$ cat config.mk
export PLATFORM = asap7
export DESIGN_NAME = mult_div_unit_flat
export DESIGN_NICKNAME = d
export VERILOG_FILES = /design/src/rtl/mult_div_unit_if.sv /design/src/rtl/mult_div_unit.sv /design/src/flat_wrapper.sv
export SDC_FILE = /design/constraint.sdc
export NUM_CORES = 1
export LEC_CHECK = 0
export BUFFER_PORTS_ARGS = -buffer_cell BUFx2_ASAP7_75t_R
export CAP_MARGIN = 30
export CORE_MARGIN = 0.5
export CORE_UTILIZATION = 45
export CORNER = TC
export CTS_CLUSTER_SIZE = 10
export DETAILED_ROUTE_END_ITERATION = 10
export SETUP_SLACK_MARGIN = 5.0
export SLEW_MARGIN = 40
export SYNTH_ARGS = -nofsm -noshare
export SYNTH_HDL_FRONTEND = slang
export SYNTH_SLANG_ARGS = --single-unit
$ cat constraint.sdc
# times in ps, capacitances in fF
create_clock -name clk_i -period 920 [get_ports clk_i]
set_input_delay 138 -clock clk_i [delete_from_list [all_inputs] [get_ports clk_i]]
set_output_delay 138 -clock clk_i [all_outputs]
set_load 3 [all_outputs]
$ cat src/rtl/mult_div_unit_if.sv
// rtl/mult_div_unit_if.sv - start/busy/done handshake and HI/LO bus of mult_div_unit
// MTHI/MTLO write port exists only when HILO_WRITE_EN is defined.
interface mult_div_unit_if #(parameter int WIDTH = 32) ();
  logic             start_i;
  logic [1:0]       op_i;
  logic [WIDTH-1:0] operand_a_i;
  logic [WIDTH-1:0] operand_b_i;
  logic             busy_o;
  logic             done_o;
  logic             div_zero_o;
  logic [WIDTH-1:0] hi_o;
  logic [WIDTH-1:0] lo_o;
`ifdef HILO_WRITE_EN
  logic             hi_write_i;
  logic             lo_write_i;
  logic [WIDTH-1:0] write_data_i;
`endif

  modport master (
    output start_i, op_i, operand_a_i, operand_b_i,
`ifdef HILO_WRITE_EN
    output hi_write_i, lo_write_i, write_data_i,
`endif
    input  busy_o, done_o, div_zero_o, hi_o, lo_o
  );

  modport slave (
    input  start_i, op_i, operand_a_i, operand_b_i,
`ifdef HILO_WRITE_EN
    input  hi_write_i, lo_write_i, write_data_i,
`endif
    output busy_o, done_o, div_zero_o, hi_o, lo_o
  );
endinterface

$ cat src/rtl/mult_div_unit.sv
// rtl/mult_div_unit.sv - iterative MULT/MULTU/DIV/DIVU unit with HI/LO registers
// Optional macro HILO_WRITE_EN adds MTHI/MTLO writes while idle.
module mult_div_unit #(
  parameter int WIDTH = 32
) (
  input  logic             clk_i,
  input  logic             rst_i,
  mult_div_unit_if.slave   bus
);
  localparam int CW = $clog2(WIDTH);
  localparam logic [CW-1:0] LAST = CW'(WIDTH - 1);

  typedef enum logic [2:0] {S_IDLE, S_LOAD, S_RUN, S_FIX, S_DONE} state_e;

  state_e             state_q, state_d;
  logic [1:0]         op_q, op_d;
  logic [WIDTH-1:0]   a_q, a_d;
  logic [WIDTH-1:0]   b_q, b_d;
  logic [2*WIDTH-1:0] acc_q, acc_d;
  logic [WIDTH:0]     rem_q, rem_d;
  logic [CW-1:0]      cnt_q, cnt_d;
  logic               neg_q, neg_d;
  logic               rneg_q, rneg_d;
  logic               dz_q, dz_d;
  logic [WIDTH-1:0]   hi_q, hi_d;
  logic [WIDTH-1:0]   lo_q, lo_d;

  logic               is_div, idle_like;
  logic               a_sgn, b_sgn;
  logic [WIDTH-1:0]   a_mag, b_mag;
  logic [WIDTH:0]     mul_sum;
  logic [WIDTH+1:0]   div_trial, div_diff;
  logic               div_neg;
  logic [2*WIDTH-1:0] prod_fix;
  logic [WIDTH-1:0]   quo_fix, rem_fix;

  assign is_div    = op_q[1];
  assign idle_like = (state_q == S_IDLE) || (state_q == S_DONE);
  assign a_sgn     = ~op_q[0] & a_q[WIDTH-1];
  assign b_sgn     = ~op_q[0] & b_q[WIDTH-1];
  assign a_mag     = a_sgn ? -a_q : a_q;
  assign b_mag     = b_sgn ? -b_q : b_q;

  // Multiply: acc holds {partial product, remaining multiplier bits}.
  assign mul_sum   = {1'b0, acc_q[2*WIDTH-1:WIDTH]} + (acc_q[0] ? {1'b0, a_q} : '0);

  // Divide: acc[WIDTH-1:0] shifts dividend bits out the top and quotient bits in the bottom.
  assign div_trial = {rem_q, acc_q[WIDTH-1]};
  assign div_diff  = div_trial - {2'b00, b_q};
  assign div_neg   = div_diff[WIDTH+1];

  assign prod_fix  = neg_q ? -acc_q : acc_q;
  assign quo_fix   = neg_q ? -acc_q[WIDTH-1:0] : acc_q[WIDTH-1:0];
  assign rem_fix   = rneg_q ? -rem_q[WIDTH-1:0] : rem_q[WIDTH-1:0];

  always_comb begin
    state_d = state_q;
    op_d    = op_q;
    a_d     = a_q;
    b_d     = b_q;
    acc_d   = acc_q;
    rem_d   = rem_q;
    cnt_d   = cnt_q;
    neg_d   = neg_q;
    rneg_d  = rneg_q;
    dz_d    = dz_q;
    hi_d    = hi_q;
    lo_d    = lo_q;

    case (state_q)
      S_IDLE, S_DONE: begin
        state_d = S_IDLE;
        if (bus.start_i) begin
          state_d = S_LOAD;
          op_d    = bus.op_i;
          a_d     = bus.operand_a_i;
          b_d     = bus.operand_b_i;
          dz_d    = 1'b0;
        end
      end
      S_LOAD: begin
        a_d    = a_mag;
        b_d    = b_mag;
        neg_d  = a_sgn ^ b_sgn;
        rneg_d = a_sgn;
        cnt_d  = '0;
        rem_d  = '0;
        acc_d  = {{WIDTH{1'b0}}, (is_div ? a_mag : b_mag)};
        if (is_div && (b_q == '0)) begin
          dz_d    = 1'b1;
          state_d = S_DONE;
        end else begin
          state_d = S_RUN;
        end
      end
      S_RUN: begin
        if (is_div) begin
          rem_d = div_neg ? div_trial[WIDTH:0] : div_diff[WIDTH:0];
          acc_d = {acc_q[2*WIDTH-1:WIDTH], acc_q[WIDTH-2:0], ~div_neg};
        end else begin
          acc_d = {mul_sum, acc_q[WIDTH-1:1]};
        end
        cnt_d = cnt_q + 1'b1;
        if (cnt_q == LAST) begin
          cnt_d   = '0;
          state_d = S_FIX;
        end
      end
      S_FIX: begin
        if (is_div) begin
          hi_d = rem_fix;
          lo_d = quo_fix;
        end else begin
          {hi_d, lo_d} = prod_fix;
        end
        state_d = S_DONE;
      end
      default: state_d = S_IDLE;
    endcase

`ifdef HILO_WRITE_EN
    if (idle_like && bus.hi_write_i) hi_d = bus.write_data_i;
    if (idle_like && bus.lo_write_i) lo_d = bus.write_data_i;
`endif
  end

  always_ff @(posedge clk_i) begin
    if (rst_i) begin
      state_q <= S_IDLE;
      op_q    <= '0;
      a_q     <= '0;
      b_q     <= '0;
      acc_q   <= '0;
      rem_q   <= '0;
      cnt_q   <= '0;
      neg_q   <= 1'b0;
      rneg_q  <= 1'b0;
      dz_q    <= 1'b0;
      hi_q    <= '0;
      lo_q    <= '0;
    end else begin
      state_q <= state_d;
      op_q    <= op_d;
      a_q     <= a_d;
      b_q     <= b_d;
      acc_q   <= acc_d;
      rem_q   <= rem_d;
      cnt_q   <= cnt_d;
      neg_q   <= neg_d;
      rneg_q  <= rneg_d;
      dz_q    <= dz_d;
      hi_q    <= hi_d;
      lo_q    <= lo_d;
    end
  end

  assign bus.busy_o     = (state_q == S_LOAD) || (state_q == S_RUN) || (state_q == S_FIX);
  assign bus.done_o     = (state_q == S_DONE);
  assign bus.div_zero_o = (state_q == S_DONE) && dz_q;
  assign bus.hi_o       = hi_q;
  assign bus.lo_o       = lo_q;
endmodule

$ cat src/flat_wrapper.sv
// flat-port wrapper written by rule: the top's interface ports become plain ports
module mult_div_unit_flat 
#(
  parameter int WIDTH = 32
)
  (clk_i, rst_i, bus_start_i, bus_op_i, bus_operand_a_i, bus_operand_b_i, bus_busy_o, bus_done_o, bus_div_zero_o, bus_hi_o, bus_lo_o);
  mult_div_unit_if #(.WIDTH(WIDTH)) bus_i ();
  input  logic clk_i;
  input  logic rst_i;
  input wire logic [$bits(bus_i.start_i)-1:0] bus_start_i;
  input wire logic [$bits(bus_i.op_i)-1:0] bus_op_i;
  input wire logic [$bits(bus_i.operand_a_i)-1:0] bus_operand_a_i;
  input wire logic [$bits(bus_i.operand_b_i)-1:0] bus_operand_b_i;
  output wire logic [$bits(bus_i.busy_o)-1:0] bus_busy_o;
  output wire logic [$bits(bus_i.done_o)-1:0] bus_done_o;
  output wire logic [$bits(bus_i.div_zero_o)-1:0] bus_div_zero_o;
  output wire logic [$bits(bus_i.hi_o)-1:0] bus_hi_o;
  output wire logic [$bits(bus_i.lo_o)-1:0] bus_lo_o;
  assign bus_i.start_i = bus_start_i;
  assign bus_i.op_i = bus_op_i;
  assign bus_i.operand_a_i = bus_operand_a_i;
  assign bus_i.operand_b_i = bus_operand_b_i;
  assign bus_busy_o = bus_i.busy_o;
  assign bus_done_o = bus_i.done_o;
  assign bus_div_zero_o = bus_i.div_zero_o;
  assign bus_hi_o = bus_i.hi_o;
  assign bus_lo_o = bus_i.lo_o;
  mult_div_unit #(.WIDTH(WIDTH)) u_core (.clk_i(clk_i), .rst_i(rst_i), .bus(bus_i));
endmodule
==> flow_summary.toml, run 1 <==
[setup_path]
cp.required_ps = 1010
critPathLaunchType = "flop"
path_class = "flop to flop"
critPathCaptureType = "flop"
crit_arrival_ps = 630
crit_fanout = 29

[yosys]
yosysSeqAreaShare_pct = 22.8
synthesis.area_sq_um = 305
async_flop_share_pct = 0
yosys_warnings = 1
synth.area.top_cells = "DFFHQNx1 23%, XNOR2x2 11%, AO21x1 7.6%"
synth_flop_cell = "DFFHQNx1"
synth_fp_nets = 2595
netlist-cell-type-count = 48
syn_inst = 2525
yosys.area.top_type = "DFFHQNx1"
synth-seq-cells = 238
syn_avg_cell_area_sq_um = 0.121
yosys.area.top_type_share_pct = 22.8

[pwr]
p_leak_nw = 330
p_comb_share_pct = 28.1
power.density_mw_per_mm2 = 3130
switching_power_w = 0.000315
pwr-share-seq_pct = 36.9
power_frac_clock_pct = 35.0
p_sw_share_pct = 31.4
p_int_w = 0.000689
ir_drop_mv = 1.86

[final_layout]
area_growth_pct = 5.20
final_layout_size_suffix_gt1_share_pct = 41.7
diodes = 0
fin_nets = 2557
fin_area_sq_um = 320
multi_input_area_sq_um = 209
seq_area_sq_um = 69.5
fillCellCount = 3442

[status]
status = "finished, final reports clean"

[global_route]
track_usage_pct = 13.7
grt_overflow = 0
grt_pass1_wl_um = 12500
grt_pass1_vias = 20217
grt_max_degree = 104

[clock_network]
cts.reportedPaths.clkPinSlew_ps = 12
clockBufferDepth = 3
cts.sinks = 238
cts_tree = "done"
post_cts_resized = 0
ctsHoldBuffers = 0
h-tree-depth = 1
cts-buffers-inserted = 27
clk_latency_ps = 100
root_buffer = "BUFx8"
post-cts-setup-buffers = 0

[sta]
fin_crit_ps = 540
period_share_pct = 58.7
worst_hold_slack_ps = 59.1
worstMarginPinSlew_ps = 178
setup_tns_ps = 0
finClkSkew_ps = 10.3
setup_viol = 0
slew_violations = 0
max_freq_mhz = 1850
rsz0062_at_grt = "no"
hold_viol_final = 0
relSlewSlack_pct = 44.3

[floorplanning]
ios = 136
die_y_um = 27.0
core_sq_um = 673
initial_core_util_pct = 45.2
rows = 96
die_x_um = 27.0
die_area_sq_um = 730

[flow_run]
maxCapViolations = 0

[routing]
num_vias = 23861
wire_per_inst_um = 3.14
first_pass_iters = 5
drc = 0
drt-total-wl_um = 8630
wl_m4_um = 1020
wl_m2_um = 3360
drt_iter0_markers = 707
ant_nets = 0
vias_per_cell = 8.68
route.m3.wl_um = 4100

[place]
globalplace.congestion = 0.605
placed_area_sq_um = 308
place_hpwl_um = 6400
portBuffers = 135

[worst_hold_path]
holdCritPathClass = "flop to flop"
## critical path, cell delays in order, from the launching register on
cell	delay, ps
DFFHQNx1	70
INVx1	31
NAND2x1	17
FAx1	33
INVx1	18
MAJx2	31
MAJx2	31
AO21x1	40
NAND2x1	34
AO21x1	34
AO31x2	74
NAND2x2	44
AO21x1	34
AO32x1	31
## worst paths after layout
path	cells after the start	to	from	slack [ps]
worst max-delay path	13	u_core.rem_q[27]	u_core.b_q[0]	380
worst min-delay path	1	u_core.bus.hi_o[7]	u_core.bus.hi_o[7]	59
worst max register to register	13	u_core.rem_q[27]	u_core.b_q[0]	380
worst min register to register	1	u_core.bus.hi_o[7]	u_core.bus.hi_o[7]	59
## cell usage in the layout (no fill, tap or decap), types with 97 or more instances in the layout
master and n:
AND3x1 97, AND2x2 176, XNOR2x2 216, DFFHQNx1 235, OA211x2 132, AO21x1 264, BUFx2 155, NAND2x1 119
INVx1 164, NOR2x1 165, OA21x2 112
## cell usage after synthesis, drive strengths merged, types with 5 or more instances
master and n:
OA211 132, NOR2 165, DFFHQN 238, NAND2 120, AO22 11, INV 171
BUF 241, XOR2 64, AO221 59, MAJ 28, AND5 10, AND2 177
OR2 55, AND4 54, AOI22 6, AO32 65, AOI211 29, AO211 5
OA21 112, AND3 99, OR3 72, OAI22 22, OAI21 30, AOI21 44
OA22 5, AO21 264, XNOR2 224, OR4 6
## power groups by stage
stage          sequential, W  combinational [W]  clock (W)
2_1_floorplan       0.000352           0.000261          0
3_3_place_gp        0.000379           0.000268          0
3_5_place_dp        0.000379           0.000273          0
4_1_cts             0.000371           0.000274   0.000353
5_1_grt             0.000372           0.000291   0.000365
6_report            0.000371           0.000282   0.000351
## per-stage QoR
stage / utilization, % / worst slack [ps] / std cells / total power (W)
final: 47.6 / 380 / 2749 / 0.00100
after global routing: 47.6 / 360 / 2749 / 0.00103
after CTS: 47.2 / 369 / 2741 / 0.000998
after detailed placement: 45.7 / 375 / 2691 / 0.000652
after global placement: 45.3 / 316 / 2676 / 0.000647
after floorplan: - / 451 / 2525 / 0.000613
## kinds of logic (layout without fill, tap and decap cells)
logic type	count (synthesis)	in the layout	synth area share, %
DFF	238	238	22.8
buffers and inverters	412	395	8.51
AOI/OAI and AO/OA	797	797	29.5
xor gates and xnor gates	288	288	15.2
and+or+nand+nor	761	761	22.7
adders and majority gates	29	29	1.27
## flip-flops by register name, summed over array words and instances, names as in the netlist
name             flops
u_core.op_q          2
u_core.acc_q        64
u_core.bus.lo_o     32
u_core.bus.hi_o     32
u_core.rem_q        33
u_core.b_q          32
u_core.neg_q         1
u_core.state_q       3
u_core.dz_q          1
u_core.cnt_q         5
u_core.a_q          32
u_core.rneg_q        1
## per-layer routing
metal / GRT usage [%] / vias to the layer above / part of all wire [%]
M3: 27.2 / 1728 / 48
M2: 34.0 / 13267 / 39
M5: 1.57 / 0 / 1.6
M4: 3.75 / 146 / 12
M6: 0 / 0 / 0
M7: 0 / - / 0
M1: - / 8720 / -
## area by class of cell
type                       instances  area share (%)
sequential                       238            21.7
inverter                         171            2.38
clock buffer                      49            3.08
multi-input combinational       1875            65.3
timing repair buffer             174            5.32
tap                              241            2.19
clock inverter                     1          0.0455
Power figures use the tool's default switching activity.
==> run 2, diff against run 1 <==
==> constraint.sdc (replaced) <==
# times in ps, capacitances in fF
create_clock -name clk_i -period 520 [get_ports clk_i]
set_input_delay 78 -clock clk_i [delete_from_list [all_inputs] [get_ports clk_i]]
set_output_delay 78 -clock clk_i [all_outputs]
set_load 3 [all_outputs]
==> run 2 against run 1 <==
  * Clock power rose by 77%
  * Sequential cell count unchanged
  * Register-to-register slack got worse by 350 ps
  * Worst hold slack lost 49 ps
  * Critical path type unchanged
  * Highest routed layer is now M6
==> flow_summary.toml, run 2 (synthesis results as in run 1) <==
[status]
status = "finished, final reports clean"

[routing]
num_vias = 24088
wl_m4_um = 1080
route.m3.wl_um = 4200
ant_nets = 0
wire_per_inst_um = 3.17
drt-total-wl_um = 8810
first_pass_iters = 4
drc = 0
vias_per_cell = 8.67
drt_iter0_markers = 638
wl_m2_um = 3390

[setup_path]
reg2reg_to = "u_core.rem_q[18]"
cp.required_ps = 598
slowest_stage = "OR4x1"
r2r_setup_slack_ps = 30
max_stage_delay_ps = 55
crit_fanout = 17
r2r-start = "u_core.b_q[0]"
critPathLaunchType = "flop"
ff2ff_path_depth = 14
path_cells = "INVx1 -> NAND2x1 -> FAx1 -> INVx1 -> MAJx2 -> MAJx2 -> AO21x1 -> NAND2x1 -> AOI21x1 -> OR4x1 -> BUFx3 -> AO22x1 -> XNOR2x1 -> OAI22x1"
path_class = "flop to flop"
critPathCaptureType = "flop"
crit_arrival_ps = 567

[place]
placed_area_sq_um = 309
globalplace.congestion = 0.622
portBuffers = 135
place_ws_ps = 27.4
place_hpwl_um = 6620

[global_route]
track_usage_pct = 13.9
grt_overflow = 0
use_m3_pct = 27.7
busiest_layer = "M2"
grt_max_degree = 59
grtUsagem4_pct = 3.97
grt_pass1_wl_um = 12600
gr-usage-m2_pct = 34.4
grt_pass1_vias = 20333

[sta]
setup_viol = 0
period_share_pct = 94.2
fin_crit_ps = 490
hold_viol_final = 0
setup_tns_ps = 0
max_freq_mhz = 2040
worst_hold_slack_ps = 9.85
worstMarginPinSlew_ps = 182
rsz0062_at_grt = "no"
slew_violations = 0
relSlewSlack_pct = 43.2
finClkSkew_ps = 12.6
fin_ws_ps = 30.3

[worst_hold_path]
holdCritPathClass = "input port to flop"
hp-start = "bus_op_i[1]"
hold_depth = 2
min_to = "u_core.op_q[1]"

[final_layout]
diodes = 0
fin_nets = 2586
final_layout_size_suffix_gt1_share_pct = 42.4
fin_area_sq_um = 320
layout_common_cells = "264 x AO21x1, 235 x DFFHQNx1, 216 x XNOR2x2, 176 x AND2x2, 165 x NOR2x1"
reg_top3 = "u_core.acc_q x64, u_core.rem_q x33"
top_register = "u_core.acc_q"
largest_reg_flops = 64
area_growth_pct = 5.04
layout_commonest_cell = "AO21x1"

[floorplanning]
ios = 136
initial_core_util_pct = 45.2
die_area_sq_um = 730
die_y_um = 27.0
die_x_um = 27.0
rows = 96
core_sq_um = 673

[clock_network]
h-tree-depth = 1
ctsHoldBuffers = 0
cts-buffers-inserted = 27
post-cts-setup-buffers = 0
cts.sinks = 238
clockBufferDepth = 3
clk_latency_ps = 101
cts.reportedPaths.clkPinSlew_ps = 13
root_buffer = "BUFx8"
cts_tree = "done"

[flow_run]
maxCapViolations = 0

[pwr]
power.total_w = 0.00178
ir_drop_mv = 3.41
p_leak_nw = 327
power.density_mw_per_mm2 = 5550
[run 2: worst max path at each step]
stage	slack [ps]	from	endpoint	cells past startpoint
global route	15	u_core.b_q[0]	u_core.rem_q[18]	14
finish	30	u_core.b_q[0]	u_core.rem_q[18]	14
floorplan	51	u_core.b_q[0]	u_core.rem_q[23]	15
CTS	19	u_core.b_q[0]	u_core.acc_q[0]	13
global placement	32	u_core.b_q[0]	u_core.acc_q[0]	13
detailed placement	27	u_core.b_q[0]	u_core.rem_q[31]	13
[run 2: final cells by class]
cell class / count / area (sq um)
clock buffer: 49 / 9.87
fill: 3576 / 353
inverter: 171 / 7.61
tap: 241 / 7.03
clock inverter: 1 / 0.146
timing repair buffer: 202 / 16.3
multi-input combinational: 1876 / 209
sequential: 238 / 69.5
[run 2: power by group]
group / total [W] / switching, W / internal, W
Sequential: 0.000645 / 0.0000558 / 0.000589
Clock: 0.000623 / 0.000244 / 0.000378
Combinational: 0.000509 / 0.000260 / 0.000249
Total: 0.00178 / 0.000560 / 0.00122
[run 2: per-stage QoR]
| stage | instances | utilization [%] |
|---|---|---|
| floorplan | 2525 | - |
| global placement | 2723 | 45.9 |
| detailed placement | 2723 | 45.9 |
| CTS | 2773 | 47.4 |
| global route | 2778 | 47.5 |
| finish | 2778 | 47.5 |
[run 2: repair_timing]
action / CTS / global route
resized for setup: 0 / 0
endpoints found under the hold margin: 0 / 0
setup endpoints to repair: 0 / 7
[run 2: per-layer routing]
metal  share of wire (%)  up-vias
M1                     -     8784
M5                   1.4        2
M6                  0.10        0
M3                    48     1679
M7                     0        -
M4                    12      159
M2                    38    13464
[run 2: critical path: cells and delay by family, from the launching register on]
family,cells,cell delay (ps)
xor+xnor,1,24
compound gates,4,106
buf+inv,3,84
simple gates,3,103
fa+ha+maj,3,94
flops,1,54
==> run 3, diff against run 2 <==
--- a/config.mk
+++ b/config.mk
@@ -12,7 +12,7 @@
 export CORNER = TC
 export CTS_CLUSTER_SIZE = 10
 export DETAILED_ROUTE_END_ITERATION = 10
-export SETUP_SLACK_MARGIN = 5.0
+export SETUP_SLACK_MARGIN = 40.0
 export SLEW_MARGIN = 40
 export SYNTH_ARGS = -nofsm -noshare
 export SYNTH_HDL_FRONTEND = slang
==> run 3 against run 2 <==
  * Routed wire length decreased by 0.16%
  * Combinational power hardly changed
  * Final cell count increased by 0.11%
  * Clock power about the same
  * Sequential share of layout area about the same
  * Cell area rose by 0.21%
  * Maximum frequency rose by 4.0%
  * Highest routed layer is now M5
  * Critical path depth is 4 lower
==> flow_summary.toml, run 3 (synthesis results as in run 1) <==
[status]
status = "finished, final reports clean"

[clock_network]
cts.sinks = 238
cts-buffers-inserted = 27
ctsHoldBuffers = 0
h-tree-depth = 1
clk_latency_ps = 100
root_buffer = "BUFx8"
clockBufferDepth = 3
cts_tree = "done"
cts.reportedPaths.clkPinSlew_ps = 12

[sta]
relSlewSlack_pct = 45.1
finClkSkew_ps = 11.9
period_share_pct = 90.6
setup_viol = 0
fin_ws_ps = 49.0
rsz0062_at_grt = "no"
setup_tns_ps = 0
hold_viol_final = 0
slew_violations = 0
worstMarginPinSlew_ps = 176
max_freq_mhz = 2120
fin_crit_ps = 471
worst_hold_slack_ps = 10.3

[floorplanning]
die_y_um = 27.0
initial_core_util_pct = 45.2
die_x_um = 27.0
rows = 96
core_sq_um = 673
ios = 136
die_area_sq_um = 730

[setup_path]
crit_arrival_ps = 561
critPathLaunch = "u_core.acc_q[3]"
r2r-start = "u_core.acc_q[3]"
cp.required_ps = 610
path_class = "flop to flop"
slowest_stage = "DFFHQNx1"
path_delay_family = "simple AND/OR/NAND/NOR gates"
max_stage_delay_ps = 72
cp_num_buf_inv = 0
critPathLaunchType = "flop"
critical_path.most_common_cell = "AND4x1"
path_cells = "AND5x2 -> AND5x2 -> AND4x1 -> AND4x1 -> AND4x1 -> AND2x2 -> NOR2x1 -> XNOR2x1 -> AO21x1 -> OA211x2"
critPathCaptureType = "flop"
crit_fanout = 6

[place]
placed_area_sq_um = 309
place_ws_ps = 27.4
place_hpwl_um = 6620
portBuffers = 135
globalplace.congestion = 0.622

[routing]
drt_iter0_markers = 615
first_pass_iters = 4
drc = 0
num_vias = 24069
drt-total-wl_um = 8790
wire_per_inst_um = 3.16
ant_nets = 0
vias_per_cell = 8.65

[final_layout]
fin_nets = 2589
fillCellCount = 3579
top_register = "u_core.acc_q"
area_growth_pct = 5.26
layout_common_cells = "263 x AO21x1, 233 x DFFHQNx1, 216 x XNOR2x2, 176 x AND2x2, 165 x NOR2x1"
layout_commonest_cell = "AO21x1"
diodes = 0
reg_top3 = "u_core.acc_q x64, u_core.rem_q x33"
fin_area_sq_um = 321
final_layout_size_suffix_gt1_share_pct = 42.8
largest_reg_flops = 64

[global_route]
grt_pass1_vias = 20380
grt_overflow = 0
track_usage_pct = 13.9
grt_max_degree = 59
grt_pass1_wl_um = 12600

[pwr]
ir_drop_mv = 3.41
power.density_mw_per_mm2 = 5550
p_leak_nw = 328

[flow_run]
maxCapViolations = 0

[worst_hold_path]
hp-start = "bus_op_i[1]"
holdCritPathClass = "input port to flop"
==> run 3: cell types whose count changed in the layout (fill, tap and decap cells not counted), moves of 2 or more <==
cell	before	now
DFFHQNx1	235	233
BUFx6f	10	12
AND4x1	53	51
DFFHQNx2	2	4
AND4x2	1	3
==> run 3: where the power goes <==
group,switching [W],internal [W],total (W)
combinational,0.000260,0.000249,0.000510
clock,0.000245,0.000378,0.000623
sequential,0.0000559,0.000589,0.000645
==> run 3: area by class of cell <==
cell class / count / area [sq um] / area share, %
tap: 241 / 7.03 / 2.19
clock inverter: 1 / 0.146 / 0.0455
inverter: 171 / 7.63 / 2.38
sequential: 238 / 69.5 / 21.7
multi-input combinational: 1876 / 210 / 65.4
timing repair buffer: 205 / 16.7 / 5.21
clock buffer: 49 / 9.87 / 3.08
==> run 3: through the flow <==
| step | utilization (%) | total power [W] | std cells |
|---|---|---|---|
| floorplan | - | 0.00108 | 2525 |
| global placement | 45.9 | 0.00116 | 2723 |
| detailed placement | 45.9 | 0.00116 | 2723 |
| CTS | 47.5 | 0.00177 | 2776 |
| global route | 47.6 | 0.00182 | 2781 |
| finish | 47.6 | 0.00178 | 2781 |
==> run 3: metal layers <==
layer  vias to the layer above  global-route usage [%]  share of wire, %  wire (um)
M7                           -                       0                 0          0
M6                           0                       0                 0          0
M5                           0                    1.45               1.3        117
M4                         135                    4.15                12       1080
M3                        1728                    27.8                48       4190
M2                       13416                    34.3                39       3400
M1                        8790                       -                 -          -
==> run 3: timing repair <==
item                                    4_1_cts  5_1_grt
resized for setup                             3        8
pin swaps                                     2        1
setup buffers                                 2        1
endpoints found under the setup margin       33       31
gates cloned                                  1        0
==> run 3: worst paths after layout <==
| kind | endpoint | slack [ps] | cells past startpoint |
|---|---|---|---|
| max | u_core.bus.hi_o[15] | 49 | 10 |
| min | u_core.op_q[1] | 10 | 2 |
| max reg2reg | u_core.bus.hi_o[15] | 49 | 10 |
| min reg2reg | u_core.bus.hi_o[11] | 60 | 1 |
